<file path="src/rtl/mc_tap_delay_line.sv">
// Multi-channel, time-multiplexed FIR tap delay line. Each accepted sample shifts into its
// channel's tap history, and the channel's full tap vector is emitted once per DECIM samples.
module mc_tap_delay_line #(
    parameter int DATA_WIDTH = 8,
    parameter int NUM_TAPS   = 8,
    parameter int NUM_CH     = 4,
    parameter int DECIM      = 1,
    localparam int CH_W      = (NUM_CH > 1) ? $clog2(NUM_CH) : 1
) (
    input  logic                           clk,
    input  logic                           rst,
    input  logic                           flush,
    input  logic                           in_valid,
    output logic                           in_ready,
    input  logic signed [DATA_WIDTH-1:0]   in_data,
    input  logic        [CH_W-1:0]         in_ch,
    output logic                           out_valid,
    input  logic                           out_ready,
    output logic [NUM_TAPS*DATA_WIDTH-1:0] out_taps,
    output logic [CH_W-1:0]                out_ch,
    output logic                           out_primed,
    output logic                           err_ch
);

    localparam int FILL_W = $clog2(NUM_TAPS + 1);
    localparam int PH_W   = (DECIM > 1) ? $clog2(DECIM) : 1;
    localparam logic [FILL_W-1:0] FILL_MAX = FILL_W'(NUM_TAPS);
    localparam logic [PH_W-1:0]   PH_LAST  = PH_W'(DECIM - 1);

    // The oldest tap is never stored: it falls off on the next shift, and the emitted
    // vector is always built from the post-shift history plus the incoming sample.
    logic signed [DATA_WIDTH-1:0] tap_q  [NUM_CH][NUM_TAPS-1];
    logic        [FILL_W-1:0]     fill_q [NUM_CH];
    logic        [PH_W-1:0]       ph_q   [NUM_CH];

    logic                           accept;
    logic                           ch_ok;
    logic                           emit;
    logic                           primed;
    logic [FILL_W-1:0]              sel_fill;
    logic [FILL_W-1:0]              new_fill;
    logic [PH_W-1:0]                sel_ph;
    logic signed [DATA_WIDTH-1:0]   sel_taps [NUM_TAPS-1];
    logic signed [DATA_WIDTH-1:0]   new_taps [NUM_TAPS];
    logic [NUM_TAPS*DATA_WIDTH-1:0] new_flat;

    assign in_ready = ~rst & ~flush & (~out_valid | out_ready);
    assign accept   = in_valid & in_ready;
    assign ch_ok    = {1'b0, in_ch} < (CH_W + 1)'(NUM_CH);

    // NOTE: every always_comb output gets a default before any conditional assignment,
    // otherwise an unmatched channel index would infer a latch.
    always_comb begin
        sel_fill = '0;
        sel_ph   = '0;
        for (int k = 0; k < NUM_TAPS - 1; k++) sel_taps[k] = '0;
        for (int c = 0; c < NUM_CH; c++) begin
            if (in_ch == CH_W'(c)) begin
                sel_fill = fill_q[c];
                sel_ph   = ph_q[c];
                for (int k = 0; k < NUM_TAPS - 1; k++) sel_taps[k] = tap_q[c][k];
            end
        end
    end

    always_comb begin
        new_taps[0] = in_data;
        for (int k = 1; k < NUM_TAPS; k++) new_taps[k] = sel_taps[k-1];
        new_flat = '0;
        for (int k = 0; k < NUM_TAPS; k++) new_flat[k*DATA_WIDTH +: DATA_WIDTH] = new_taps[k];
    end

    assign new_fill = (sel_fill == FILL_MAX) ? FILL_MAX : sel_fill + FILL_W'(1);
    assign primed   = (new_fill == FILL_MAX);
    assign emit     = accept & ch_ok & (sel_ph == PH_LAST);

    // NOTE: the tap store is a register file rather than a RAM because flush must clear
    // every entry in one cycle, so it is reset explicitly like any other state.
    always_ff @(posedge clk) begin
        if (rst || flush) begin
            for (int c = 0; c < NUM_CH; c++) begin
                fill_q[c] <= '0;
                ph_q[c]   <= '0;
                for (int k = 0; k < NUM_TAPS - 1; k++) tap_q[c][k] <= '0;
            end
        end else if (accept && ch_ok) begin
            for (int c = 0; c < NUM_CH; c++) begin
                if (in_ch == CH_W'(c)) begin
                    for (int k = 0; k < NUM_TAPS - 1; k++) tap_q[c][k] <= new_taps[k];
                    fill_q[c] <= new_fill;
                    ph_q[c]   <= (sel_ph == PH_LAST) ? '0 : sel_ph + PH_W'(1);
                end
            end
        end
    end

    // NOTE: sequential state uses non-blocking assignments so every register samples the
    // pre-edge values, independent of statement order.
    always_ff @(posedge clk) begin
        if (rst) begin
            out_valid  <= 1'b0;
            out_taps   <= '0;
            out_ch     <= '0;
            out_primed <= 1'b0;
            err_ch     <= 1'b0;
        end else begin
            err_ch <= accept & ~ch_ok;
            if (flush) begin
                out_valid <= 1'b0;
            end else if (emit) begin
                out_valid  <= 1'b1;
                out_taps   <= new_flat;
                out_ch     <= in_ch;
                out_primed <= primed;
            end else if (out_ready) begin
                out_valid <= 1'b0;
            end
        end
    end

endmodule

</file>
<file path="config.mk">
export PLATFORM = asap7
export DESIGN_NAME = mc_tap_delay_line
export DESIGN_NICKNAME = d
export VERILOG_FILES = /design/src/rtl/mc_tap_delay_line.sv
export SDC_FILE = /design/constraint.sdc
export NUM_CORES = 1
export LEC_CHECK = 0
export BUFFER_PORTS_ARGS = -buffer_cell BUFx2_ASAP7_75t_R
export CAP_MARGIN = 5
export CORE_MARGIN = 1.2
export CORE_UTILIZATION = 61
export CORNER = BC
export CTS_CLUSTER_SIZE = 16
export DETAILED_ROUTE_END_ITERATION = 12
export PLACE_DENSITY = 0.93
export SYNTH_ARGS = -nofsm -noshare
export SYNTH_HDL_FRONTEND = slang
export SYNTH_SLANG_ARGS = --single-unit
</file>
<file path="constraint.sdc">
# times in ps, capacitances in fF
create_clock -name clk -period 210 [get_ports clk]
set_input_delay 10.5 -clock clk [delete_from_list [all_inputs] [get_ports clk]]
set_output_delay 10.5 -clock clk [all_outputs]
set_load 5 [all_outputs]
</file>
# ---- Word-level counts from Yosys, hierarchy flattened
# Memories as Yosys holds them, arrays and structs flattened.
# Cells that the tools add are included.
dict set report op_classes {
  n_addsub 2
  multipliers 0
  n_div 0
  n_lt_le_gt_ge 0
  n_eq_ne 5
  shifts 0
  muxes 70
  bitwise_logic 45
  reduce_logical 5
}
# op count
set ops {}
lappend ops {{2-to-1 mux 56 bit} 4}
lappend ops {{2-to-1 mux 8 bit} 28}
lappend ops {{OR 1 bit} 37}
lappend ops {{2-to-1 mux 4 bit} 9}
lappend ops {{2-to-1 mux 1 bit} 29}
lappend ops {{equality test 4 bit (second input constant)} 2}
lappend ops {{adder 4 x 1 -> 4 bit (second input constant)} 1}
lappend ops {{bitwise AND 1 bit} 4}
lappend ops {{equality test 2 bit (second input constant)} 2}
lappend ops {{NOT 1 bit} 4}
lappend ops {{equality test 2 x 1 -> 1 bit (second input constant)} 1}
lappend ops {{logical NOT 2 bit} 1}
lappend ops {{AND reduction 2 bit} 1}
lappend ops {{nonzero test 2 bit} 1}
lappend ops {{OR reduction 2 bit} 1}
lappend ops {{adder 1 bit (second input constant)} 1}
lappend ops {{logical OR 1 bit} 1}
dict set report totals {
  ff_bits 68
  latchBits 0
  ram_bits 244
  romBits 0
  in_bits 15
  output_inout_bits 70
  word_cells 134
  mem_count 3
}
# name words width read_ports rd_ports_with_merged_regs write_ports line_no
set memory_table {}
lappend memory_table {tap_q 4 56 4 0 4 32} ;# logic signed [DATA_WIDTH-1:0] tap_q [NUM_CH][NUM_TAPS-1];
lappend memory_table {fill_q 4 4 4 0 4 33} ;# logic [FILL_W-1:0] fill_q [NUM_CH];
lappend memory_table {ph_q 4 1 4 0 4 34} ;# logic [PH_W-1:0] ph_q [NUM_CH];

# ---- Logic depth before layout (Yosys ltp)
# Gate-level depths: netlist of the first run.
dict set report depth {
  depth_word 8
  mapped_depth 8
  mapped_depth_nobuf 5
}

# ---- Least setup slack after synthesis of the first run
# Ideal clock, no wire load.
dict set report synth_timing {
  path_kind {reg-to-reg}
  start {register out_valid}
  end {memory tap_q[1][26] in the netlist's numbering}
  arrival_ps 176.0
  required_time_ps 195.4
  path_slack_ps 19.5
  path_stages_with_launch 8
  n_path_buf 2
  period_less_slack_ps 190.5
  cell_sequence {DFFHQNx1 NOR2x1 OR3x1 BUFx2 OA21x2 BUFx2 OR3x1 OAI21x1}
}
# element line_no
set synth_lines {}
lappend synth_lines {{from (decl)} 17} ;# output logic out_valid,
lappend synth_lines {{from (signal assigned)} 101} ;# out_valid <= 1'b0;
lappend synth_lines {{from (signal assigned)} 109} ;# out_valid <= 1'b0;
lappend synth_lines {{from (signal assigned)} 111} ;# out_valid <= 1'b1;
lappend synth_lines {{to (decl)} 32}

# ---- Final worst setup path of the first run
dict set report layout_timing {
  start {register out_valid}
  end {register out_taps[30]}
}
dict set report layout_between {
  elab_chain_len 6
}
# element line_no
set layout_rtl {}
lappend layout_rtl {{NOT 1 bit} 47} ;# assign in_ready = ~rst & ~flush & (~out_valid | out_ready);
lappend layout_rtl {{OR 1 bit} 47}
lappend layout_rtl {{bitwise AND 1 bit} 47}
lappend layout_rtl {{bitwise AND 1 bit} 48} ;# assign accept = in_valid & in_ready;
lappend layout_rtl {{bitwise AND 1 bit} 75} ;# assign emit = accept & ch_ok & (sel_ph == PH_LAST);
lappend layout_rtl {{AND reduction 2 bit (no line)} n/a}
lappend layout_rtl {{to (signal assigned)} 112} ;# out_taps <= new_flat;
lappend layout_rtl {{to (decl)} 19} ;# output logic [NUM_TAPS*DATA_WIDTH-1:0] out_taps,
# Every way passes these cells.
# A chain may end at the register's enable or synchronous reset.

==> results.tsv, run 1 <==
stage	metric	value	unit
outcome	status	completed	
power_and_ir_drop	Clk pwr share	39.2	%
cells_and_area	Filler Cells Inserted	1216	
critical_path	Required @ worst endpoint	267	ps
critical_path	crit path launch type	flip-flop	
sta	RSZ-0062 raised after global routing	no	
synth	Synth Cell Area	199	sq um
sta	fmax	4.77	GHz
synth	register bit count reported by yosys	308	
sta	Worst Tran Pin Value	121	ps
cells_and_area	Core Util, Final	68.6	%
cts	CTS sink cnt	308	
synth	syn avg cell area	0.141	sq um
power_and_ir_drop	cell-internal power	0.00343	W
drt	vias per inst	8.59	
synth	Yosys warnings	1	
sta	Period minus WS final	210	ps
placed_design	I/O Buffers	83	
sta	max_slew headroom	62.2	%
synth	ys async rst share	0	%
drt	drt drc	0	
min_path	HP Class	in -> reg	
power_and_ir_drop	Reg power frac	50.2	%
floorplan	die area	418	sq um
sta	Final Hold Vio Count	0	
synth	syn nets	1424	
cells_and_area	final net count	1551	
global_routing	largest net degree at the start of global routing	56	
drt	1st-iter DRT viols	422	
cells_and_area	Area Overhead vs Synth	10.7	%
global_routing	grt total ovfl	0	
sta	fin crit share	99.9	%
drt	antenna viol nets, final	0	
synth	main flop type after synthesis	DFFHQNx1	
critical_path	Critical Path AT	266	ps
power_and_ir_drop	Max VDD drop	0.00584	V
floorplan	Core Footprint	320	sq um
synth	sequential cell area fraction in the yosys report	45.2	%
cts	Clock transition at path regs	13	ps
drt	Via Count	14518	
cts	Inserted Clock Buffers	35	
drt	routed len/inst	2.80	microns
floorplan	Core Rows	66	
floorplan	die height	20.5	microns
synth	Cells after Synth	1409	
floorplan	Initial Utilization	62.0	%
power_and_ir_drop	Psw	0.00112	W
global_routing	first-pass GRT wire length	7180	microns
cells_and_area	share of layout cells above drive strength 1	34.1	%
run	max-cap violation count	0	
cts	CTS root buf	BUFx4	
cts	Post-CTS Setup Bufs	0	
power_and_ir_drop	Comb power frac	10.6	%
sta	Pins Over Slew Limit	0	
power_and_ir_drop	Leak	137	nW
cts	CTS tree	done	
floorplan	I/O pin cnt	85	
floorplan	Die X	20.5	microns
sta	# setup viols final	0	
placed_design	DPL Wire Length	2970	microns
cells_and_area	ANT cells	0	
placed_design	routability congestion estimate	0.593	
sta	Layout Skew	5.95	ps
critical_path	WS Path Type	reg -> reg	
critical_path	Worst setup EP type	flip-flop	
cts	clk buf depth	3	
drt	final WL	4730	microns
synth	Yosys cell types	34	
power_and_ir_drop	Power Density	20700	nW/um^2
drt	Pre-antenna DRT Iters	4	
global_routing	vias in the first global route	13238	
power_and_ir_drop	switching share of power	24.5	%
cts	H-tree levels	2	
global_routing	gr usage total	13.4	%
cts	clock latency on the worst-skew pair	73	ps
critical_path	Crit Path Max Fanout	33	
sta	final setup TNS	0	ps
flip-flops by register name, summed over array words and instances, names as in the netlist:
register,cells
fill_q,16
out_ch,2
out_primed,1
out_taps,64
out_valid,1
tap_q,224
placed cells by master (no fill, tap or decap), types with 30 or more instances in the layout:
cell type  instances
DFFHQNx1         308
INVx1            151
AO21x1           149
BUFx2            143
OAI22x1          118
OA211x2           65
OAI21x1           64
OR2x2             61
AND2x2            58
OR3x1             49
BUFx3             49
NAND2x1           40
AND3x1            34
BUFx6f            33
OA22x2            30
BUFx8             30
routing by layer:
layer / part of all wire (%) / track usage [%] / routed length, microns
M7: 0 / 0 / 0
M6: 0.021 / 0 / 1
M5: 4.1 / 3.65 / 192
M4: 16 / 3.39 / 777
M3: 50 / 28.7 / 2380
M2: 29 / 29.3 / 1380
what timing repair did:
action,4_1_cts,5_1_grt
endpoints found under the hold margin,79,0
gates resized for setup,0,1
hold buffers,50,0
endpoints found under the setup margin,0,2
metrics by stage:
step | total power, W | worst slack, ps | std cells | cell area, sq um | hold slack (ps)
final | 0.00455 | 0.197 | 1691 | 220 | 4.49
after floorplan | 0.00272 | 19.5 | 1409 | 199 | 14.1
after global placement | 0.00280 | 11.9 | 1581 | 208 | 31.6
after CTS | 0.00452 | 6.60 | 1691 | 220 | 1.41
after detailed placement | 0.00281 | 7.58 | 1581 | 208 | 31.9
after global routing | 0.00462 | 0.961 | 1691 | 220 | 2.31
worst max-delay path, cell delays in order (launching register included):
cell and delay (ps):
DFFHQNx1 44, NOR2x1 21, OR3x2 34, BUFx6f 20
AO221x1 30, OA22x2 19, AOI21x1 9
cell type report:
class	count	area, sq um	share of cell area [%]
Timing Repair Buffer	216	18.9	8.60
Inverter	152	6.66	3.03
Multi-Input combinational cell	822	92.1	41.9
Sequential cell	308	89.8	40.8
Tap cell	132	3.85	1.75
Clock buffer	57	8.35	3.80
Clock inverter	3	0.219	0.0994
Tie cell	1	0.0437	0.0199
cells by family after synthesis:
logic type	count (synthesis)	share of synthesized area (%)
buffers and inverters	278	8.55
and+or+nand+nor	278	12.3
AOI/OAI and AO/OA	539	33.5
DFF	308	45.2
xor gates and xnor gates	5	0.403
other	1	0.0220
power by group through the flow:
stage	sequential (W)	combinational, W	clock [W]
after global placement	0.00235	0.000447	0
after global routing	0.00228	0.000494	0.00184
final	0.00228	0.000483	0.00178
after detailed placement	0.00235	0.000452	0
after CTS	0.00228	0.000472	0.00177
after floorplan	0.00235	0.000370	0
worst paths after layout:
kind         slack, ps           end          from  cells after the start
min reg2reg         35  tap_q[1][29]  tap_q[1][29]                      1
min                  4  tap_q[0][55]         flush                      5
max                0.2  out_taps[30]     out_valid                      6
max reg2reg        0.2  out_taps[30]     out_valid                      6
synth_stat cells, types with 26 or more instances:
| master | instances | share of area, % |
|---|---|---|
| OAI21x1 | 64 | 3.8 |
| DFFHQNx1 | 308 | 45 |
| OA22x2 | 30 | 2.2 |
| INVx1 | 152 | 3.3 |
| NAND2x1 | 42 | 1.8 |
| AO21x1 | 150 | 6.6 |
| NOR2x1 | 26 | 1.1 |
| OR2x2 | 61 | 2.7 |
| OAI22x1 | 118 | 8.7 |
| OA211x2 | 65 | 3.8 |
| AND3x1 | 34 | 1.5 |
| BUFx2 | 88 | 3.2 |
| AND2x2 | 58 | 2.6 |
| OR3x1 | 50 | 2.2 |
| AO32x1 | 26 | 1.5 |
No activity file was read; power rests on OpenSTA's default activity.
==> inputs of run 2 (changes only) <==
- CORE_UTILIZATION: 61 -> 41
- PLACE_DENSITY: 0.93 -> 0.7
- clock period: 210 -> 240 ps (I/O delays scaled with it)
==> run 2 against run 1 <==
Non-clock buffer count shrank 21. Critical endpoint is now tap_q[0][13]. Worst setup slack better by 16 ps. Routed wire length is 1.8% lower. Largest cell class unchanged. Critical path type unchanged.
==> results.tsv, run 2 (synthesis results as in run 1) <==
stage	metric	value	unit	change
outcome	status	completed		unchanged
critical_path	instance count on the critical path	5		was 6
critical_path	Worst setup EP type	flip-flop		unchanged
cts	H-tree levels	1		was 2
critical_path	Required @ worst endpoint	294	ps	was 267 ps
floorplan	I/O pin cnt	85		unchanged
cells_and_area	largest registers	tap_q x224, out_taps x64, fill_q x16		unchanged
critical_path	r2r worst-path depth	5		was 6
sta	Final Worst Setup Slack	15.7	ps	was 0.197 ps
sta	Worst Tran Pin Value	111	ps	was 121 ps
floorplan	Core Rows	80		was 66
drt	1st-iter DRT viols	336		was 422
drt	Pre-antenna DRT Iters	4		unchanged
critical_path	WS Path Type	reg -> reg		unchanged
placed_design	I/O Buffers	83		unchanged
power_and_ir_drop	Leak	134	nW	was 137 nW
drt	Via Count	13629		was 14518
cells_and_area	Largest register FFs	224		unchanged
global_routing	grt total ovfl	0		unchanged
sta	Pins Over Slew Limit	0		unchanged
cells_and_area	final net count	1518		was 1551
sta	fin crit share	93.5	%	was 99.9%
placed_design	DPL Wire Length	3090	microns	was 2970 microns
placed_design	dpl cells	1585		was 1581
drt	routed len/inst	2.79	microns	was 2.80 microns
global_routing	vias in the first global route	12224		was 13238
cts	clock latency on the worst-skew pair	74	ps	was 73 ps
critical_path	Critical Path AT	278	ps	was 266 ps
cts	Inserted Clock Buffers	23		was 35
drt	vias per inst	8.20		was 8.59
cells_and_area	Core Util, Final	45.8	%	was 68.6%
global_routing	largest net degree at the start of global routing	64		was 56
global_routing	first-pass GRT wire length	6990	microns	was 7180 microns
power_and_ir_drop	final total power	0.00395	W	was 0.00455 W
critical_path	Crit Path Max Fanout	28		was 33
min_path	HP Class	in -> reg		unchanged
critical_path	critical path's slowest cell	AND2x2		was DFFHQNx1
sta	max_slew headroom	65.3	%	was 62.2%
critical_path	crit path launch type	flip-flop		unchanged
sta	Layout Skew	8.66	ps	was 5.95 ps
sta	Period minus WS final	224	ps	was 210 ps
cts	CTS tree	done		unchanged
cells_and_area	share of layout cells above drive strength 1	31.7	%	was 34.1%
critical_path	crit-path leading delay family	simple AND/OR/NAND/NOR gates		was compound AO/OA/AOI/OAI gates
cells_and_area	Area Overhead vs Synth	9.21	%	was 10.7%
floorplan	Die X	24.4	microns	was 20.5 microns
sta	final setup TNS	0	ps	unchanged
floorplan	Core Footprint	474	sq um	was 320 sq um
floorplan	die area	596	sq um	was 418 sq um
cells_and_area	ANT cells	0		unchanged
min_path	Hold Path Cell Cnt	5		unchanged
placed_design	pre-CTS WS	22.8	ps	was 7.58 ps
sta	fmax	4.46	GHz	was 4.77 GHz
sta	Final Hold Vio Count	0		unchanged
critical_path	worst path bufs/invs	0		was 1
critical_path	CP Cell Sequence	NOR2x1 > OR5x1 > AND2x2 > OR2x2 > OAI21x1		was NOR2x1 > OR3x2 > BUFx6f > AO221x1 > OA22x2 > AOI21x1
sta	# setup viols final	0		unchanged
drt	antenna viol nets, final	0		unchanged
global_routing	gr usage total	9.20	%	was 13.4%
cts	CTS sink cnt	308		unchanged
cells_and_area	Final Non-Filler Cells	1663		was 1691
cts	Post-CTS Setup Bufs	0		unchanged
floorplan	die height	24.4	microns	was 20.5 microns
critical_path	max incr delay on CP	50	ps	was 44 ps
cells_and_area	commonest non-fill, non-tap cells in the layout	DFFHQNx1, INVx1, AO21x1		unchanged
power_and_ir_drop	Max VDD drop	0.0136	V	was 0.00584 V
power_and_ir_drop	Power Density	18200	nW/um^2	was 20700 nW/um^2
cells_and_area	largest register by flop count	tap_q		unchanged
drt	final WL	4640	microns	was 4730 microns
cts	Clock transition at path regs	11	ps	was 13 ps
floorplan	Initial Utilization	42.0	%	was 62.0%
drt	drt drc	0		unchanged
cts	clk buf depth	3		unchanged
cells_and_area	most common cell after layout, fill and taps aside	DFFHQNx1		unchanged
cts	CTS root buf	BUFx8		was BUFx4
run	max-cap violation count	0		unchanged
sta	RSZ-0062 raised after global routing	no		unchanged
placed_design	routability congestion estimate	0.569		was 0.593
run 2: cell types whose count changed in the layout (fill, tap and decap cells not counted), sizes merged:
cell     previous run  this run
BUF               273       218
CKINVDC             0         1
INV               155       153
run 2: worst reg2reg max path, delay by kind of cell (launching register included):
family	cells	stage delay (ps)
AND/OR/NAND/NOR	4	160
AO/OA/AOI/OAI	1	6
flip-flops	1	43
run 2: area by class of cell:
| cell class | count | area [sq um] |
|---|---|---|
| fillers | 2206 | 257 |
| multi-input cells | 822 | 92.1 |
| well taps | 160 | 4.67 |
| tie cells | 1 | 0.0437 |
| flip-flops and latches | 308 | 89.8 |
| clock inverters | 2 | 0.496 |
| repair buffers | 195 | 16.4 |
| inverters | 152 | 6.68 |
| clock buffers | 23 | 6.94 |
run 2: report_power, final:
part	leakage [nW]	internal (W)	switching (W)
Sequential	50.7	0.00198	0.0000196
Clock	7.28	0.000832	0.000713
Combinational	75.5	0.000156	0.000253
run 2: worst paths after layout:
| kind | slack, ps | end | startpoint |
|---|---|---|---|
| min | 2 | tap_q[0][54] | in_data[6] |
| max | 16 | tap_q[0][13] | out_valid |
| min reg2reg | 34 | tap_q[1][29] | tap_q[1][29] |
| max reg2reg | 16 | tap_q[0][13] | out_valid |
run 2: metrics by stage:
stage               cell area, sq um  hold WS (ps)
floorplan                        199          15.6
global placement                 206          31.8
detailed placement               206          32.1
CTS                              217         0.200
global route                     217          1.01
finish                           217          2.12
run 2: metal layers:
layer  track usage (%)  up-vias  routed length (microns)
M7                   0        -                        0
M6                   0        0                        0
M5                1.44        0                       81
M4                1.72       91                      480
M3                19.0      795                     2260
M2                22.5     7627                     1820
M1                   -     5116                        -
run 2: what timing repair did:
item,in CTS,in global routing
resized for setup,0,0
endpoints found under the setup margin,0,0
hold endpoints to repair,89,1
hold buffers,52,1
